This design was run with modified .lib files in place of the original ASAP7 PDK's. Gate delays, capacitances and power were changed (see the excerpt below), so these are not the results of the original ASAP7. The PDK's .lef, .gds and wire RC files are unchanged.

[src/rtl/if_pkg.sv]
// Shared definitions for the instruction-fetch front end and the IF/ID register.
//   fetch_state_e       : fetch controller states
//   RESET_PC_DEFAULT    : architectural PC after reset
//   BUBBLE_INST_DEFAULT : instruction word presented when no real fetch is valid
package if_pkg;

  typedef enum logic [1:0] {
    FETCH = 2'd0,  // request outstanding to imem, waiting for gnt
    WAIT  = 2'd1,  // granted, waiting for rvalid
    HOLD  = 2'd2,  // response parked in the hold buffer while IF/ID stalls
    DROP  = 2'd3   // response still owed for a redirected-away fetch
  } fetch_state_e;

  localparam logic [31:0] RESET_PC_DEFAULT    = 32'h0040_0000;
  localparam logic [31:0] BUBBLE_INST_DEFAULT = 32'h1111_1111;

endpackage

[src/rtl/if_hold_buffer.sv]
// One-entry pc/instruction buffer that parks a fetch response while IF/ID stalls.
//   clk, rst        : clock, synchronous active-high reset
//   clear           : drop the stored entry
//   load            : capture pc_in/inst_in (clear wins if both are set)
//   pc_in, inst_in  : entry to store
//   pc, inst        : stored entry
module if_hold_buffer
  import if_pkg::*;
(
  input  logic        clk,
  input  logic        rst,
  input  logic        clear,
  input  logic        load,
  input  logic [31:0] pc_in,
  input  logic [31:0] inst_in,
  output logic [31:0] pc,
  output logic [31:0] inst
);

  logic [31:0] pc_q, inst_q;

  always_ff @(posedge clk) begin
    if (rst || clear) begin
      pc_q   <= '0;
      inst_q <= BUBBLE_INST_DEFAULT;
    end else if (load) begin
      pc_q   <= pc_in;
      inst_q <= inst_in;
    end
  end

  assign pc   = pc_q;
  assign inst = inst_q;

endmodule

[src/rtl/if_fetch_unit.sv]
// Instruction-fetch front end: owns the PC, issues single-outstanding imem requests
// and drives the pc/pc+4/instruction inputs of the IF/ID register.
//   clk, rst                    : clock, synchronous active-high reset
//   stage1_rewrite              : IF/ID stall; presented outputs hold
//   redirect_valid, redirect_pc : taken branch/jump (also flushes IF/ID)
//   imem_req, imem_addr         : fetch request, held until imem_gnt
//   imem_gnt, imem_rvalid, imem_rdata : memory handshake and response
//   pc_out, pc_add4_out, inst_out, if_valid : registered IF/ID inputs
module if_fetch_unit
  import if_pkg::*;
#(
  parameter logic [31:0] RESET_PC    = RESET_PC_DEFAULT,
  parameter logic [31:0] BUBBLE_INST = BUBBLE_INST_DEFAULT
) (
  input  logic        clk,
  input  logic        rst,
  input  logic        stage1_rewrite,
  input  logic        redirect_valid,
  input  logic [31:0] redirect_pc,
  output logic        imem_req,
  output logic [31:0] imem_addr,
  input  logic        imem_gnt,
  input  logic        imem_rvalid,
  input  logic [31:0] imem_rdata,
  output logic [31:0] pc_out,
  output logic [31:0] pc_add4_out,
  output logic [31:0] inst_out,
  output logic        if_valid
);

  fetch_state_e state_q, state_d;
  logic [31:0]  pc_q, pc_d;
  logic [31:0]  pc_out_q, pc_out_d, pc_add4_q, pc_add4_d, inst_q, inst_d;
  logic         valid_q, valid_d;

  logic         present;
  logic [31:0]  present_pc, present_inst;
  logic         buf_load, buf_clear;
  logic [31:0]  buf_pc, buf_inst;
  logic [31:0]  redirect_target;
  logic         unused_redirect_lsbs;

  assign redirect_target      = {redirect_pc[31:2], 2'b00};
  assign unused_redirect_lsbs = ^redirect_pc[1:0];

  if_hold_buffer u_hold_buffer (
    .clk     (clk),
    .rst     (rst),
    .clear   (buf_clear),
    .load    (buf_load),
    .pc_in   (pc_q),
    .inst_in (imem_rdata),
    .pc      (buf_pc),
    .inst    (buf_inst)
  );

  // State register, PC and IF/ID-facing output registers.
  always_ff @(posedge clk) begin
    if (rst) begin
      state_q   <= FETCH;
      pc_q      <= RESET_PC;
      pc_out_q  <= RESET_PC;
      pc_add4_q <= '0;
      inst_q    <= BUBBLE_INST;
      valid_q   <= 1'b0;
    end else begin
      state_q   <= state_d;
      pc_q      <= pc_d;
      pc_out_q  <= pc_out_d;
      pc_add4_q <= pc_add4_d;
      inst_q    <= inst_d;
      valid_q   <= valid_d;
    end
  end

  // Next-state, next-PC and "instruction to present this cycle".
  always_comb begin
    state_d      = state_q;
    pc_d         = pc_q;
    present      = 1'b0;
    present_pc   = pc_q;
    present_inst = imem_rdata;
    buf_load     = 1'b0;
    buf_clear    = 1'b0;
    if (redirect_valid) begin
      pc_d = redirect_target;
      unique case (state_q)
        FETCH: state_d = imem_gnt ? DROP : FETCH;
        WAIT:  state_d = imem_rvalid ? FETCH : DROP;
        HOLD: begin
          state_d   = FETCH;
          buf_clear = 1'b1;
        end
        // A response landing on the redirect edge settles the owed beat.
        DROP:  state_d = imem_rvalid ? FETCH : DROP;
        default: state_d = FETCH;
      endcase
    end else begin
      unique case (state_q)
        FETCH: if (imem_gnt) state_d = WAIT;
        WAIT: begin
          if (imem_rvalid) begin
            if (stage1_rewrite) begin
              buf_load = 1'b1;
              state_d  = HOLD;
            end else begin
              present = 1'b1;
              pc_d    = pc_q + 32'd4;
              state_d = FETCH;
            end
          end
        end
        HOLD: begin
          if (!stage1_rewrite) begin
            present      = 1'b1;
            present_pc   = buf_pc;
            present_inst = buf_inst;
            pc_d         = pc_q + 32'd4;
            state_d      = FETCH;
          end
        end
        DROP: if (imem_rvalid) state_d = FETCH;
        default: state_d = FETCH;
      endcase
    end
  end

  // IF/ID output registers: redirect flushes, stall holds, otherwise load or bubble.
  always_comb begin
    pc_out_d  = pc_out_q;
    pc_add4_d = pc_add4_q;
    inst_d    = inst_q;
    valid_d   = valid_q;
    if (redirect_valid || (!stage1_rewrite && !present)) begin
      pc_out_d  = RESET_PC;
      pc_add4_d = '0;
      inst_d    = BUBBLE_INST;
      valid_d   = 1'b0;
    end else if (!stage1_rewrite) begin
      pc_out_d  = present_pc;
      pc_add4_d = present_pc + 32'd4;
      inst_d    = present_inst;
      valid_d   = 1'b1;
    end
  end

  // Request is gated by rst so it reads low during the reset cycle itself.
  always_comb begin
    imem_req  = (state_q == FETCH) && !rst;
    imem_addr = pc_q;
  end

  assign pc_out      = pc_out_q;
  assign pc_add4_out = pc_add4_q;
  assign inst_out    = inst_q;
  assign if_valid    = valid_q;

endmodule

[config.mk]
export PLATFORM = asap7
export DESIGN_NAME = if_fetch_unit
export DESIGN_NICKNAME = d
export VERILOG_FILES = /design/src/rtl/if_pkg.sv /design/src/rtl/if_hold_buffer.sv /design/src/rtl/if_fetch_unit.sv
export SDC_FILE = /design/constraint.sdc
export NUM_CORES = 1
export LEC_CHECK = 0
export BUFFER_PORTS_ARGS = -buffer_cell BUFx2_ASAP7_75t_R
export CAP_MARGIN = 20
export CORE_MARGIN = 1
export CORE_UTILIZATION = 47
export CORNER = WC
export CTS_CLUSTER_DIAMETER = 15
export DETAILED_ROUTE_END_ITERATION = 8
export GPL_ROUTABILITY_DRIVEN = 0
export PLACE_DENSITY = 0.79
export SYNTH_ARGS = -nofsm -noshare
export SYNTH_HDL_FRONTEND = slang
export SYNTH_SLANG_ARGS = --single-unit
export WC_NLDM_LIB_FILES = /design/modified/asap7sc7p5t_AO_RVT_SS_nldm_211120.lib /design/modified/asap7sc7p5t_INVBUF_RVT_SS_nldm_220122.lib /design/modified/asap7sc7p5t_OA_RVT_SS_nldm_211120.lib /design/modified/asap7sc7p5t_SIMPLE_RVT_SS_nldm_211120.lib /design/modified/asap7sc7p5t_SEQ_RVT_SS_nldm_220123.lib
[constraint.sdc]
# times in ps, capacitances in fF
create_clock -name clk -period 902 [get_ports clk]
set_clock_uncertainty 5 [all_clocks]
set_input_delay 90.2 -clock clk [delete_from_list [all_inputs] [get_ports clk]]
set_output_delay 90.2 -clock clk [all_outputs]
set_load 5 [all_outputs]
[asap7_excerpts/config.mk]
# Some lines of asap7/config.mk
# A value set with ?= is a default, which the design's own settings replace.
export DONT_USE_CELLS          = *x1p*_ASAP7* *xp*_ASAP7*
export DONT_USE_CELLS          += SDF* ICG*
export IO_PLACER_H             ?= M4
export IO_PLACER_V             ?= M5
export MIN_ROUTING_LAYER       ?= M2
export MIN_CLK_ROUTING_LAYER   ?= M4
export MAX_ROUTING_LAYER       ?= M7
[asap7_excerpts/tech.lef]
# Some lines of asap7/lef/asap7_tech_1x_201209.lef
LAYER M2
  TYPE ROUTING ;
  DIRECTION HORIZONTAL ;
  WIDTH 0.018 ;
  PITCH 0.045 0.036 ;
END M2
LAYER M3
  TYPE ROUTING ;
  DIRECTION VERTICAL ;
  PITCH 0.036 ;
  WIDTH 0.018 ;
END M3
LAYER M4
  TYPE ROUTING ;
  DIRECTION HORIZONTAL ;
  PITCH 0.048 ;
  WIDTH 0.024 ;
END M4
LAYER M5
  TYPE ROUTING ;
  DIRECTION VERTICAL ;
  PITCH 0.048 ;
  WIDTH 0.024 ;
END M5
LAYER M6
  TYPE ROUTING ;
  DIRECTION HORIZONTAL ;
  PITCH 0.064 ;
  WIDTH 0.032 ;
END M6
LAYER M7
  TYPE ROUTING ;
  DIRECTION VERTICAL ;
  PITCH 0.064 ;
  WIDTH 0.032 ;
  TYPE ROUTING ;
  DIRECTION VERTICAL ;
END M7
# Some lines of asap7/lef/asap7sc7p5t_28_R_1x_220121a.lef
SITE asap7sc7p5t
  CLASS CORE ;
  SIZE 0.054 BY 0.270 ;
END asap7sc7p5t
[asap7_excerpts/setRC.tcl]
# Some lines of asap7/setRC.tcl
# kohm/um and fF/um, for estimates until the routed wires are extracted.
set_layer_rc -layer M2 -resistance 4.62311E-02 -capacitance 1.84542E-01
set_layer_rc -layer M3 -resistance 3.63251E-02 -capacitance 1.53955E-01
set_layer_rc -layer M4 -resistance 2.03083E-02 -capacitance 1.89434E-01
set_layer_rc -layer M5 -resistance 1.93005E-02 -capacitance 1.71593E-01
set_layer_rc -layer M6 -resistance 1.18619E-02 -capacitance 1.76146E-01
set_layer_rc -layer M7 -resistance 1.25311E-02 -capacitance 1.47030E-01
set_wire_rc -signal -resistance 3.23151E-02 -capacitance 1.73323E-01
set_wire_rc -clock -resistance 5.13971E-02 -capacitance 1.44549E-01
[asap7_excerpts/modified/cells.lib]
/* modified .lib (not the original values) */
/* Excerpt of the modified library that the flow read. It holds, for a selection of cell families,
   the type with the most total area after synthesis (run 1). It also covers part of the worst setup
   path after synthesis (run 1). Some of that path's arcs have their delay table, with only the
   index points near the path's slews and loads. Where several tables fit an arc's edges, the
   slowest sets its delay; tables that set no delay on this path are left out. Further tables are
   examples, with their first few index points only. Units and nominal conditions, the same in each
   file, are given once. Everything else is left out. */
/* /design/modified/asap7sc7p5t_AO_RVT_SS_nldm_211120.lib (modified) */
library (asap7sc7p5t_AO_RVT_SS_nldm_211120) {
  delay_model : table_lookup;
  capacitive_load_unit (1,ff);
  leakage_power_unit : "1pW";
  time_unit : "1ps";
  voltage_unit : "1V";
  nom_voltage : 0.63;
  lu_table_template (delay_template_7x7_x1) {
    variable_1 : input_net_transition;
    variable_2 : total_output_net_capacitance;
  }
  cell (AO21x1_ASAP7_75t_R) {
    area : 0.08748;
    leakage_power () {
      value : 1531.75;
    }
    pin (Y) {
      direction : output;
      function : "(A1 * A2) + (B)";
      timing () {
        related_pin : "A2";
        timing_sense : positive_unate;
        timing_type : combinational;
        cell_fall (delay_template_7x7_x1) {
          index_1 ("10, 20");
          index_2 ("1.44, 2.88");
          values ( \
            "33.7111, 41.4389", \
            "36.5308, 44.2787" \
          );
        }
      }
    }
    pin (A1) {
      direction : input;
      capacitance : 0.339574;
    }
    pin (A2) {
      direction : input;
      capacitance : 0.348646;
    }
    pin (B) {
      direction : input;
      capacitance : 0.349233;
    }
  }
}
/* /design/modified/asap7sc7p5t_INVBUF_RVT_SS_nldm_220122.lib (modified) */
library (asap7sc7p5t_INVBUF_RVT_SS_nldm_211120) {
  lu_table_template (delay_template_7x7_x1) {
    variable_1 : input_net_transition;
    variable_2 : total_output_net_capacitance;
  }
  power_lut_template (power_template_7x7_x1) {
    variable_1 : input_transition_time;
    variable_2 : total_output_net_capacitance;
  }
  cell (BUFx2_ASAP7_75t_R) {
    area : 0.0729;
    leakage_power () {
      value : 1753.89;
    }
    pin (Y) {
      direction : output;
      function : "A";
      internal_power () {
        related_pin : "A";
        rise_power (power_template_7x7_x1) {
          index_1 ("5, 10");
          index_2 ("1.44, 2.88, 5.76");
          values ( \
            "0.199924, 0.20903, 0.216156", \
            "0.19716, 0.205961, 0.213163" \
          );
        }
      }
    }
    pin (A) {
      direction : input;
      capacitance : 0.4052;
    }
  }
  cell (BUFx6f_ASAP7_75t_R) {
    area : 0.1458;
    pin (Y) {
      direction : output;
      function : "A";
      timing () {
        related_pin : "A";
        timing_sense : positive_unate;
        timing_type : combinational;
        cell_fall (delay_template_7x7_x1) {
          index_1 ("20, 40");
          index_2 ("2.88, 5.76, 11.52");
          values ( \
            "35.7222, 39.9187, 46.9192", \
            "44.2541, 48.4793, 55.4431" \
          );
        }
      }
    }
    pin (A) {
      direction : input;
      capacitance : 0.895392;
    }
  }
  cell (INVx1_ASAP7_75t_R) {
    area : 0.04374;
    leakage_power () {
      value : 1089.02;
    }
    pin (Y) {
      direction : output;
      function : "!A";
      timing () {
        related_pin : "A";
        timing_sense : negative_unate;
        timing_type : combinational;
        cell_rise (delay_template_7x7_x1) {
          index_1 ("5, 10");
          index_2 ("0.72, 1.44, 2.88");
          values ( \
            "11.2277, 16.5243, 26.9829", \
            "13.2272, 18.5604, 29.0309" \
          );
        }
      }
    }
    pin (A) {
      direction : input;
      capacitance : 0.549828;
    }
  }
}
/* /design/modified/asap7sc7p5t_OA_RVT_SS_nldm_211120.lib (modified) */
library (asap7sc7p5t_OA_RVT_SS_nldm_211120) {
  lu_table_template (delay_template_7x7_x1) {
    variable_1 : input_net_transition;
    variable_2 : total_output_net_capacitance;
  }
  power_lut_template (power_template_7x7_x1) {
    variable_1 : input_transition_time;
    variable_2 : total_output_net_capacitance;
  }
  cell (OA211x2_ASAP7_75t_R) {
    area : 0.11664;
    leakage_power () {
      value : 2199.83;
    }
    pin (Y) {
      direction : output;
      function : "(A1 * B * C) + (A2 * B * C)";
      internal_power () {
        related_pin : "C";
        when : "(!A1 * A2 * B)";
        rise_power (power_template_7x7_x1) {
          index_1 ("5, 10, 20");
          index_2 ("1.44, 2.88, 5.76");
          values ( \
            "0.112479, 0.115427, 0.119618", \
            "0.11195, 0.114906, 0.119136", \
            "0.111019, 0.11421, 0.118381" \
          );
        }
      }
    }
    pin (A1) {
      direction : input;
      capacitance : 0.457043;
    }
    pin (A2) {
      direction : input;
      capacitance : 0.486217;
    }
    pin (B) {
      direction : input;
      capacitance : 0.368591;
    }
    pin (C) {
      direction : input;
      capacitance : 0.378908;
    }
  }
  cell (OAI21x1_ASAP7_75t_R) {
    area : 0.11664;
    pin (Y) {
      direction : output;
      function : "(!A1 * !A2) + (!B)";
      timing () {
        related_pin : "B";
        timing_sense : negative_unate;
        timing_type : combinational;
        when : "(!A1 * A2)";
        cell_rise (delay_template_7x7_x1) {
          index_1 ("20, 40");
          index_2 ("0.72, 1.44, 2.88");
          values ( \
            "13.5208, 16.5815, 21.5361", \
            "17.8479, 22.1225, 28.7396" \
          );
        }
      }
    }
    pin (A1) {
      direction : input;
      capacitance : 1.03852;
    }
    pin (A2) {
      direction : input;
      capacitance : 0.883111;
    }
    pin (B) {
      direction : input;
      capacitance : 1.17924;
    }
  }
}
/* /design/modified/asap7sc7p5t_SIMPLE_RVT_SS_nldm_211120.lib (modified) */
library (asap7sc7p5t_SIMPLE_RVT_SS_nldm_211120) {
  lu_table_template (delay_template_7x7_x1) {
    variable_1 : input_net_transition;
    variable_2 : total_output_net_capacitance;
  }
  cell (AND2x2_ASAP7_75t_R) {
    area : 0.08748;
    leakage_power () {
      value : 2371.38;
    }
    pin (Y) {
      direction : output;
      function : "(A * B)";
      timing () {
        related_pin : "A";
        timing_sense : positive_unate;
        timing_type : combinational;
        cell_rise (delay_template_7x7_x1) {
          index_1 ("5, 10");
          index_2 ("1.44, 2.88, 5.76");
          values ( \
            "28.3316, 34.0124, 44.018", \
            "29.7593, 35.4373, 45.4499" \
          );
        }
      }
    }
    pin (A) {
      direction : input;
      capacitance : 0.447496;
    }
    pin (B) {
      direction : input;
      capacitance : 0.490388;
    }
  }
  cell (NAND2x1_ASAP7_75t_R) {
    area : 0.08748;
    leakage_power () {
      value : 1438.06;
    }
    pin (Y) {
      direction : output;
      function : "(!A) + (!B)";
      timing () {
        related_pin : "A";
        timing_sense : negative_unate;
        timing_type : combinational;
        cell_rise (delay_template_7x7_x1) {
          index_1 ("5, 10, 20");
          index_2 ("0.72, 1.44, 2.88");
          values ( \
            "13.7375, 18.0935, 26.622", \
            "15.2465, 19.6399, 28.2037", \
            "18.4932, 22.8599, 31.424" \
          );
        }
      }
    }
    pin (A) {
      direction : input;
      capacitance : 0.860156;
    }
    pin (B) {
      direction : input;
      capacitance : 0.859733;
    }
  }
  cell (NOR2x1_ASAP7_75t_R) {
    area : 0.08748;
    leakage_power () {
      value : 2164.05;
    }
    pin (Y) {
      direction : output;
      function : "(!A * !B)";
      timing () {
        related_pin : "A";
        timing_sense : negative_unate;
        timing_type : combinational;
        cell_rise (delay_template_7x7_x1) {
          index_1 ("5, 10, 20");
          index_2 ("0.72, 1.44, 2.88");
          values ( \
            "13.9447, 18.5948, 27.7935", \
            "15.5768, 20.2614, 29.4979", \
            "18.4022, 23.1218, 32.4145" \
          );
        }
      }
    }
    pin (A) {
      direction : input;
      capacitance : 0.808576;
    }
    pin (B) {
      direction : input;
      capacitance : 0.821862;
    }
  }
  cell (OR2x2_ASAP7_75t_R) {
    area : 0.08748;
    pin (Y) {
      direction : output;
      function : "(A) + (B)";
      timing () {
        related_pin : "A";
        timing_sense : positive_unate;
        timing_type : combinational;
        cell_fall (delay_template_7x7_x1) {
          index_1 ("20, 40, 80");
          index_2 ("2.88, 5.76");
          values ( \
            "42.4167, 50.5986", \
            "47.0131, 55.2414", \
            "54.7137, 63.0809" \
          );
        }
      }
    }
    pin (A) {
      direction : input;
      capacitance : 0.41154;
    }
    pin (B) {
      direction : input;
      capacitance : 0.423534;
    }
  }
  cell (OR3x1_ASAP7_75t_R) {
    area : 0.08748;
    leakage_power () {
      value : 1213.76;
    }
    pin (Y) {
      direction : output;
      function : "(A) + (B) + (C)";
    }
    pin (A) {
      direction : input;
      capacitance : 0.477786;
    }
    pin (B) {
      direction : input;
      capacitance : 0.444486;
    }
    pin (C) {
      direction : input;
      capacitance : 0.444939;
    }
  }
  cell (OR4x1_ASAP7_75t_R) {
    area : 0.10206;
    pin (Y) {
      direction : output;
      function : "(A) + (B) + (C) + (D)";
      timing () {
        related_pin : "A";
        timing_sense : positive_unate;
        timing_type : combinational;
        cell_fall (delay_template_7x7_x1) {
          index_1 ("10, 20, 40, 80");
          index_2 ("0.72, 1.44");
          values ( \
            "48.1266, 54.1326", \
            "49.7511, 55.74", \
            "54.377, 60.3563", \
            "63.9001, 70.0256" \
          );
        }
      }
      timing () {
        related_pin : "B";
        timing_sense : positive_unate;
        timing_type : combinational;
        cell_fall (delay_template_7x7_x1) {
          index_1 ("10, 20, 40");
          index_2 ("2.88, 5.76, 11.52");
          values ( \
            "67.3255, 83.2118, 111.33", \
            "69.026, 84.9073, 112.996", \
            "72.8376, 88.7401, 116.815" \
          );
        }
      }
    }
    pin (A) {
      direction : input;
      capacitance : 0.48197;
    }
    pin (B) {
      direction : input;
      capacitance : 0.443596;
    }
    pin (C) {
      direction : input;
      capacitance : 0.440092;
    }
    pin (D) {
      direction : input;
      capacitance : 0.456703;
    }
  }
  cell (OR5x1_ASAP7_75t_R) {
    area : 0.11664;
    pin (Y) {
      direction : output;
      function : "(A) + (B) + (C) + (D) + (E)";
      timing () {
        related_pin : "B";
        timing_sense : positive_unate;
        timing_type : combinational;
        cell_fall (delay_template_7x7_x1) {
          index_1 ("40, 80, 160");
          index_2 ("0.72, 1.44");
          values ( \
            "66.2652, 72.9939", \
            "73.8167, 80.5563", \
            "84.5532, 91.51" \
          );
        }
      }
    }
    pin (A) {
      direction : input;
      capacitance : 0.42026;
    }
    pin (B) {
      direction : input;
      capacitance : 0.378223;
    }
    pin (C) {
      direction : input;
      capacitance : 0.376879;
    }
    pin (D) {
      direction : input;
      capacitance : 0.377992;
    }
    pin (E) {
      direction : input;
      capacitance : 0.410353;
    }
  }
  cell (TIELOx1_ASAP7_75t_R) {
    area : 0.04374;
    leakage_power () {
      value : 3.37851;
    }
    pin (L) {
      direction : output;
      function : "0";
    }
  }
  cell (XNOR2x2_ASAP7_75t_R) {
    area : 0.16038;
    leakage_power () {
      value : 4296.75;
    }
    pin (Y) {
      direction : output;
      function : "(A * B) + (!A * !B)";
      timing () {
        related_pin : "A";
        timing_sense : positive_unate;
        timing_type : combinational;
        when : "B";
        cell_rise (delay_template_7x7_x1) {
          index_1 ("5, 10");
          index_2 ("1.44, 2.88, 5.76");
          values ( \
            "40.9269, 48.48, 61.5304", \
            "42.6254, 50.1811, 63.2328" \
          );
        }
      }
    }
    pin (A) {
      direction : input;
      capacitance : 0.875125;
    }
    pin (B) {
      direction : input;
      capacitance : 0.833027;
    }
  }
}
/* /design/modified/asap7sc7p5t_SEQ_RVT_SS_nldm_220123.lib (modified) */
library (asap7sc7p5t_SEQ_RVT_SS_nldm_220123) {
  lu_table_template (delay_template_7x7) {
    variable_1 : input_net_transition;
    variable_2 : total_output_net_capacitance;
  }
  power_lut_template (passive_power_template_7x1) {
    variable_1 : input_transition_time;
  }
  cell (DFFHQNx1_ASAP7_75t_R) {
    area : 0.2916;
    leakage_power () {
      value : 3588.99;
    }
    pin (QN) {
      direction : output;
      function : "IQN";
      timing () {
        related_pin : "CLK";
        timing_sense : non_unate;
        timing_type : rising_edge;
        cell_rise (delay_template_7x7) {
          index_1 ("5, 10, 20");
          index_2 ("0.72, 1.44, 2.88");
          values ( \
            "62.0042, 68.8812, 80.1421", \
            "63.6305, 70.5029, 81.7691", \
            "66.9426, 73.8106, 85.0726" \
          );
        }
      }
    }
    pin (CLK) {
      direction : input;
      capacitance : 0.406441;
      internal_power () {
        when : "(!D * !QN)";
        fall_power (passive_power_template_7x1) {
          index_1 ("5, 10, 20");
          values ( \
            "0.690492, 0.687274, 0.681006" \
          );
        }
      }
    }
    pin (D) {
      direction : input;
      capacitance : 0.477501;
    }
    ff (IQN,IQNN) {
      clocked_on : "CLK";
      next_state : "!D";
    }
  }
}
Results with the modified .lib:
Use of the excerpt's cells after synthesis (run 1).
Cells by type: DFFHQNx1 (number 187, area 54.529 µm²); OA211x2 (number 115, area 13.414 µm²); BUFx2 (number 164, area 11.956 µm²); NAND2x1 (number 130, area 11.372 µm²); AO21x1 (number 119, area 10.410 µm²); AND2x2 (number 85, area 7.436 µm²); INVx1 (number 145, area 6.342 µm²); NOR2x1 (number 56, area 4.899 µm²); OR3x1 (number 52, area 4.549 µm²); OR4x1 (number 29, area 2.960 µm²); XNOR2x2 (number 14, area 2.245 µm²); OR2x2 (number 23, area 2.012 µm²); OAI21x1 (number 14, area 1.633 µm²); OR5x1 (number 10, area 1.166 µm²); BUFx6f (number 5, area 0.729 µm²); TIELOx1 (number 1, area 0.044 µm²); types not in the excerpt (19) (number 146, area 17.817 µm²); total (number 1295, area 153.513 µm²).

Worst setup path after synthesis (run 1), arc by arc. Ideal clock, no wire load.

Path type: in2reg. Input arrival: 90.2 ps.

Arcs: BUFx4f (pins A to Y, edge in and out fall to fall, input slew 0.0 ps, load 4.39 fF, arc delay 33.3 ps); OR2x2 (pins A to Y, edge in and out fall to fall, input slew 22.7 ps, load 3.66 fF, arc delay 45.2 ps); OR3x1 (pins C to Y, edge in and out fall to fall, input slew 27.1 ps, load 2.38 fF, arc delay 56.1 ps); BUFx3 (pins A to Y, edge in and out fall to fall, input slew 34.2 ps, load 4.76 fF, arc delay 52.2 ps); BUFx6f (pins A to Y, edge in and out fall to fall, input slew 29.2 ps, load 4.35 fF, arc delay 41.8 ps); AO21x1 (pins A2 to Y, edge in and out fall to fall, input slew 18.6 ps, load 2.18 fF, arc delay 40.1 ps); OR4x1 (pins A to Y, edge in and out fall to fall, input slew 28.7 ps, load 0.44 fF, arc delay 49.5 ps); OR4x1 (pins B to Y, edge in and out fall to fall, input slew 18.5 ps, load 3.27 fF, arc delay 70.9 ps); OR5x1 (pins B to Y, edge in and out fall to fall, input slew 45.5 ps, load 1.18 fF, arc delay 71.6 ps); OAI21x1 (pins B to Y, edge in and out fall to rise, input slew 29.8 ps, load 0.48 fF, arc delay 14.4 ps).

Data arrival time: 565.3 ps. Data required time: 870.0 ps. Path slack: 304.7 ps.

Results with the modified .lib:
==> results.toml, run 1 <==
[timing]
slew_violations = 0
tightest_slew_ps = 259
fin_crit_ps = 641
rsz0062_at_grt = "no"
post-route-period-util = 0.710
setup_violations = 0
maxSlewHeadroom = 0.190
finalSetupTns_ps = 0
clock.fmax_mhz = 1560
finalHoldViolCount = 0

[worst_setup_path]
crit_fanout = 46
worstPathRequired_ps = 1024
critPathKind = "register to register"
endpoint_kind = "register"
arrival_ps = 763
startpoint_type = "register"

[grt]
grt_max_degree = 83
grt_pass1_wl_um = 5350
track_usage = 0.102
grt-ovfl-total = 0
grt_pass1_vias = 10400

[power]
combPwrFrac = 0.147
power.density_mw_per_mm2 = 3350
p_sw_frac = 0.206
clkPwrFrac = 0.295
peakVddDrop_mv = 1.42
power_frac_seq = 0.558
intPower_uw = 446
switching_power_uw = 116
leakagePower_nw = 2420

[final_layout]
drive_gt1_frac = 0.406
num_antenna_cells = 0
final_cell_mix = "BUFx2, DFFHQNx1, INVx1"
area_growth_pct = 9.63
layout_commonest_cell = "BUFx2"
nets = 1470
layout.cells.non_filler = 1545

[flow_run]
drv_cap = 0

[detailed_routing]
ant_nets = 0
wl_m3_um = 1530
totalWireLength_um = 3450
avgViaCountPerCell = 7.46
firstDrtPassIters = 4
route.m4.wl_um = 379
highest_layer = "M5"
first_iter_violations = 307
drc_errors = 0
num_vias = 11500
wl_per_cell_um = 2.23
drt-m2-wl_um = 1440

[synth]
ys.warnings.count = 1
synthCells = 1295
synth_top_area_share = 0.355
yosysSeqAreaShare = 0.355
synth_ff_type = "DFFHQNx1"
synth_area_leaders = "DFFHQNx1, OA211x2, BUFx2"
synthArstFlopShare = 0
synth_top_cell_by_area = "DFFHQNx1"
synthDistinctLibCells = 35
synth-seq-cells = 187
synth.avg_cell_area_um2 = 0.119
syn_area_um2 = 154

[clock_tree]
cts_buffers = 17
clkTransAtPathRegs_ps = 33
clk_latency_ps = 151
clock-sinks = 187
cts_resized = 0
cts_buffer_depth = 2
cts_tree = "built"
htreeDepth = 4
clockRootBuffer = "BUFx4"

[hold_path]
hold_path.class = "input port to register"

[floorplan]
fp.dieArea_um2 = 403
die_x_um = 20.1
die_y_um = 20.1
start_util = 0.478
core.rowCount = 66
io_pins = 200
core-area_um2 = 321

[placement]
portBuffers = 191
dpl.hpwl_um = 2500
dpl.cell_count = 1465

[status]
status = "complete, no violations"
==> kinds of logic after synthesis <==
kind of cell           Yosys count  share of synthesized area
AO/OA/AOI/OAI                  353                      0.252
XOR/XNOR                        20                     0.0211
buffers and inverters          319                      0.127
flip-flops                     187                      0.355
other                            1                   0.000285
AND/OR/NAND/NOR                415                      0.245
==> flip-flops by register name (all words and copies together) (netlist names) <==
name                count
u_hold_buffer.inst     32
pc_add4_out            30
inst_out               32
pc_out                 30
state_q                 2
u_hold_buffer.pc       30
if_valid                1
imem_addr              30
==> cell type report <==
type | instances | area, um2
flip-flops and latches | 187 | 54.5
multi-input cells | 788 | 79.4
repair buffers | 255 | 19.2
fillers | 1669 | 153
inverters | 145 | 6.39
clock buffers | 18 | 3.48
clock inverters | 14 | 1.18
well taps | 132 | 3.85
tie cells | 6 | 0.262
==> critical path, cell delays in order (launching register included) <==
cell	delay, ps
DFFHQNx1	128
INVx1	41
BUFx3	75
AND2x2	47
OR2x2	37
OA21x2	124
BUFx6f	99
OA211x2	52
==> metal layers <==
layer	vias to the layer above	GRT usage
M6	0	0
M2	6136	0.260
M5	0	0.0233
M3	769	0.185
M7	-	0
M1	4492	-
M4	121	0.0307
==> worst paths after layout <==
| check | slack [ps] | cells past startpoint | endpoint | startpoint |
|---|---|---|---|---|
| worst min register to register | 82 | 2 | pc_add4_out[15] | pc_add4_out[15] |
| worst max register to register | 261 | 7 | pc_add4_out[4] | state_q[1] |
| worst max-delay path | 261 | 7 | pc_add4_out[4] | state_q[1] |
| worst min-delay path | 13 | 5 | imem_addr[5] | redirect_pc[5] |
==> synthesized netlist by cell type (all sizes together), types with 5 or more instances <==
cell type  number
AND2           85
XNOR2          16
OR5            10
INV           145
BUF           174
AND4           13
AO221          12
OAI21          14
OR2            23
NOR3            5
OR3            52
NOR2           56
OA21           36
AND3           12
AOI21          26
NAND2         130
DFFHQN        187
AO22            9
AO32            7
OA211         115
OR4            29
AO21          119
==> power by group through the flow <==
stage	sequential, mW	clock (mW)	combinational (mW)
global placement	0.326	0	0.0783
finish	0.315	0.166	0.0829
CTS	0.315	0.168	0.0826
global route	0.315	0.174	0.0867
detailed placement	0.326	0	0.0790
floorplan	0.324	0	0.0663
==> timing repair <==
item,4_1_cts,5_1_grt
hold buffers,45,3
endpoints found under the hold margin,44,3
setup buffers,0,0
==> per-stage QoR <==
stage | instance area (um2) | power [mW] | hold WS (ps) | util | worst slack, ps
final | 168 | 0.565 | 12.5 | 0.524 | 261
after global routing | 168 | 0.576 | 2.52 | 0.524 | 237
after CTS | 168 | 0.566 | 2.19 | 0.523 | 260
after detailed placement | 160 | 0.405 | 81.7 | 0.498 | 226
after global placement | 160 | 0.405 | 81.9 | 0.498 | 227
after floorplan | 154 | 0.391 | 78.5 | - | 305
(Power assumes the default switching activity.)
==> inputs of run 2 (changes only) <==
Settings changed: ABC_AREA set to 1, PLACE_DENSITY 0.79 to 0.81.
Clock period 902 ps to 540 ps, I/O delays scaled along.
Results with the modified .lib:
==> results.toml, run 2 <==
[final_layout]
num_antenna_cells = 0
area_growth_pct = 17.8
drive_gt1_frac = 0.429
layout.cells.non_filler = 1914
layout_commonest_cell = "BUFx2"
final_cell_mix = "BUFx2, NAND2x1, INVx1"
nets = 1831

[status]
status = "complete, no violations"

[hold_path]
hold_path.class = "input port to register"

[timing]
finalHoldViolCount = 0
setup_violations = 0
maxSlewHeadroom = 0.313
slew_violations = 0
timing.final.ws_setup_ps = 25.3
fin_crit_ps = 515
post-route-period-util = 0.953
tightest_slew_ps = 220
rsz0062_at_grt = "no"
clock.fmax_mhz = 1940

[synth]
synthTopCellsByCount = "NAND2x1, INVx1, OA21x2"
ys.warnings.count = 1
synth_area_leaders = "DFFHQNx1, OA21x2, NAND2x1"
synth_top_area_share = 0.318
synth_ff_type = "DFFHQNx1"
yosysSeqAreaShare = 0.318
synth_top_cell_by_area = "DFFHQNx1"
yosysMostFrequentCell = "NAND2x1"
synthArstFlopShare = 0
synthDistinctLibCells = 31
synth-seq-cells = 187
syn_area_um2 = 171
synthCells = 1487
synth.avg_cell_area_um2 = 0.115

[worst_setup_path]
startpoint_type = "register"
endpoint_kind = "register"
critPathKind = "register to register"
arrival_ps = 640
crit_fanout = 13
worstPathRequired_ps = 666

[grt]
grt-ovfl-total = 0
grt_max_degree = 80
grt_pass1_vias = 12100
track_usage = 0.101
grt_pass1_wl_um = 5960

[detailed_routing]
num_vias = 13000
firstDrtPassIters = 4
drc_errors = 0
drt-m2-wl_um = 1440
totalWireLength_um = 3770
wl_per_cell_um = 1.97
avgViaCountPerCell = 6.78
wl_m3_um = 1820
route.m4.wl_um = 390
first_iter_violations = 156
ant_nets = 0

[floorplan]
core-area_um2 = 360
die_y_um = 21.1
fp.dieArea_um2 = 445
io_pins = 200
die_x_um = 21.1
core.rowCount = 70
start_util = 0.476

[power]
leakagePower_nw = 2790
power.density_mw_per_mm2 = 5160
peakVddDrop_mv = 2.02

[clock_tree]
clk_latency_ps = 155
htreeDepth = 4
cts_tree = "built"
clockRootBuffer = "BUFx4"
clock-sinks = 187
cts_buffer_depth = 2
cts_buffers = 17
clkTransAtPathRegs_ps = 35

[placement]
post-place-ws_ps = -7.72
dpl.cell_count = 1732
portBuffers = 191
dpl.hpwl_um = 2700

[flow_run]
drv_cap = 0
==> run 2: through the flow <==
step	utilization	hold slack [ps]	power, mW	instance area, um2	TNS (ps)
4_1_cts	0.557	0.184	1.04	201	0
5_1_grt	0.561	0.862	1.07	202	0
2_1_floorplan	-	62.3	0.694	172	0
6_report	0.561	7.77	1.04	202	0
3_3_place_gp	0.511	71.7	0.733	184	-5.26
3_5_place_dp	0.511	72.7	0.736	184	-25.4
==> run 2: kinds of logic after synthesis <==
family                 synth area share
flip-flops                        0.318
other                          0.000255
buffers and inverters             0.127
AO/OA/AOI/OAI                     0.300
AND/OR/NAND/NOR                   0.250
XOR/XNOR                        0.00468
==> run 2: path summary, 6_finish.rpt <==
check                                   from         endpoint  slack [ps]  cells past startpoint
worst min register to register  imem_addr[7]     imem_addr[7]          74                      1
worst max-delay path              state_q[1]  pc_add4_out[28]          25                     11
worst min-delay path             imem_rvalid       state_q[0]           8                      6
worst max register to register    state_q[1]  pc_add4_out[28]          25                     11
==> run 2: area by class of cell <==
cell class	count	area, um2
multi-input combinational	923	95.3
inverter	230	10.2
timing repair buffer	396	30.9
sequential	187	54.5
clock inverter	15	3.28
clock buffer	17	3.37
tap	140	4.08
fill	1807	158
tie	6	0.262
==> run 2: where the power goes <==
part           internal [mW]  total (mW)  switching, mW
Clock                  0.171       0.306          0.135
Combinational         0.0994       0.209          0.107
Sequential             0.519       0.527        0.00736
==> run 2: repair_timing <==
item | CTS | global route
gates resized for setup | 0 | 1
endpoints found under the hold margin | 96 | 10
hold buffers | 134 | 10
endpoints found under the setup margin | 1 | 6
setup buffers | 0 | 5
pin swaps | 1 | 0
cloned | 1 | 0
==> run 2: worst max-delay path, stage by stage (launching register included) <==
cell	delay [ps]
DFFHQNx1	93
INVx2	30
NAND2x2	26
NOR2x1	84
AOI21x1	58
NAND2x1	37
NOR2x1	28
NAND2x2	26
NOR2x2	37
NAND2x1	29
AOI21x1	16
AOI21x1	17
==> run 2: per-layer routing <==
metal / up-vias / part of all wire / track usage
M3: 767 / 0.48 / 0.204
M7: - / 0 / 0
M6: 0 / 0 / 0
M4: 125 / 0.10 / 0.0259
M5: 0 / 0.031 / 0.0261
M2: 6856 / 0.38 / 0.238
M1: 5235 / - / -
==> inputs of run 3 (changes only) <==
Settings changed: ABC_AREA 1 to not set, CORE_ASPECT_RATIO set to 0.7, PLACE_DENSITY 0.81 to 0.79.
Clock period 540 ps to 620 ps, I/O delays scaled along.
Results with the modified .lib:
==> results.toml, run 3 (synthesis gave the netlist of run 1 again) <==
[status]
status = "complete, no violations"

[final_layout]
nets = 1505
area_growth_pct = 12.8
drive_gt1_frac = 0.421
final_area_um2 = 173
num_antenna_cells = 0
layout_commonest_cell = "BUFx2"
layout.cells.non_filler = 1558
final_cell_mix = "BUFx2, DFFHQNx1, INVx1"

[placement]
dpl.cell_count = 1472
place_area_um2 = 162
portBuffers = 191
dpl.hpwl_um = 2860

[timing]
maxSlewHeadroom = 0.332
finalHoldViolCount = 0
fin_crit_ps = 583
setup_violations = 0
rsz0062_at_grt = "no"
post-route-period-util = 0.940
clock.fmax_mhz = 1720
timing.hold.ws_ps = 3.83
tightest_slew_ps = 214
slew_violations = 0
finalSetupTns_ps = 0

[worst_setup_path]
startpoint_type = "register"
arrival_ps = 688
worstPathRequired_ps = 726
r2r_slack_ps = 37
endpoint_kind = "register"
crit_fanout = 29
critPathKind = "register to register"

[clock_tree]
clk_latency_ps = 136
htreeDepth = 4
clock-sinks = 187
postCtsSetupRepairBufs = 0
cts_buffers = 17
cts_buffer_depth = 2
clockRootBuffer = "BUFx8"
cts_tree = "built"
clkTransAtPathRegs_ps = 27

[detailed_routing]
avgViaCountPerCell = 7.73
ant_nets = 0
first_iter_violations = 397
drt-m2-wl_um = 1520
totalWireLength_um = 3760
wl_m3_um = 1520
route.m4.wl_um = 601
drc_errors = 0
wl_per_cell_um = 2.41
firstDrtPassIters = 4
num_vias = 12000

[power]
p_total_uw = 924
peakVddDrop_mv = 3.96
leakagePower_nw = 2540
power_frac_seq = 0.497
intPower_uw = 740
clkPwrFrac = 0.365
switching_power_uw = 182
combPwrFrac = 0.138
p_sw_frac = 0.197
power.density_mw_per_mm2 = 5340

[floorplan]
die_y_um = 17.1
start_util = 0.480
die_x_um = 23.6
core-area_um2 = 320
core.rowCount = 55
io_pins = 200
fp.dieArea_um2 = 404

[grt]
track_usage = 0.110
grt-ovfl-total = 0
grt_max_degree = 79
grt_pass1_wl_um = 5680
grt_pass1_vias = 10500

[flow_run]
drv_cap = 0

[hold_path]
hold_path.class = "input port to register"
-- run 3: changes by cell type in the layout (fill, tap and decap cells not counted), moves of 21 or more --
cell	previous run	this run
INVx1	219	143
AO21x1	52	119
AOI21x1	128	26
NOR2x1	102	56
OR3x1	9	52
OA211x2	49	115
AND2x2	31	85
BUFx2	334	245
NAND2x1	227	130
OR4x1	0	29
NAND3x1	21	0
OA21x2	199	36
-- run 3: per-stage QoR --
stage	util	worst slack, ps
after floorplan	-	30.1
after global placement	0.507	50.0
after detailed placement	0.507	49.1
after CTS	0.541	44.6
after global routing	0.541	22.5
final	0.541	37.3
-- run 3: power groups by stage --
stage / Sequential [mW] / Combinational [mW] / Clock [mW]
CTS: 0.459 / 0.127 / 0.339
global placement: 0.473 / 0.120 / 0
detailed placement: 0.473 / 0.121 / 0
floorplan: 0.472 / 0.0958 / 0
global route: 0.459 / 0.133 / 0.349
finish: 0.459 / 0.128 / 0.337
-- run 3: worst max-delay path, cell delays in order (launching register included) --
cell and delay [ps]:
DFFHQNx1 96, INVx1 68, OR3x1 57, BUFx6f 50, AO21x1 50, OR3x1 73
OR2x2 53, XOR2x2 65, OA211x2 39
-- run 3: layer usage --
| layer | part of all wire | GRT usage |
|---|---|---|
| M2 | 0.41 | 0.294 |
| M3 | 0.40 | 0.178 |
| M4 | 0.16 | 0.0494 |
| M5 | 0.029 | 0.0259 |
| M6 | 0.00080 | 0 |
| M7 | 0 | 0 |
-- run 3: cell type report --
| type | instances | area, um2 |
|---|---|---|
| Clock buffer | 20 | 5.61 |
| Inverter | 145 | 6.39 |
| Clock inverter | 12 | 1.30 |
| Multi-Input combinational cell | 788 | 79.4 |
| Tie cell | 6 | 0.262 |
| Sequential cell | 187 | 54.5 |
| Timing Repair Buffer | 290 | 22.4 |
| Tap cell | 110 | 3.21 |
| Fill cell | 1617 | 147 |
-- run 3: path summary, 6_finish.rpt --
| check | end | cells after the start | startpoint |
|---|---|---|---|
| setup reg to reg | pc_add4_out[18] | 8 | state_q[0] |
| setup / recovery | pc_add4_out[18] | 8 | state_q[0] |
| hold reg to reg | u_hold_buffer.inst[4] | 2 | u_hold_buffer.inst[4] |
| hold / removal | imem_addr[25] | 5 | redirect_pc[25] |
-- run 3: repair_timing --
item	in CTS	in global routing
gates resized for setup	0	0
hold buffers	53	1
hold endpoints to repair	50	1
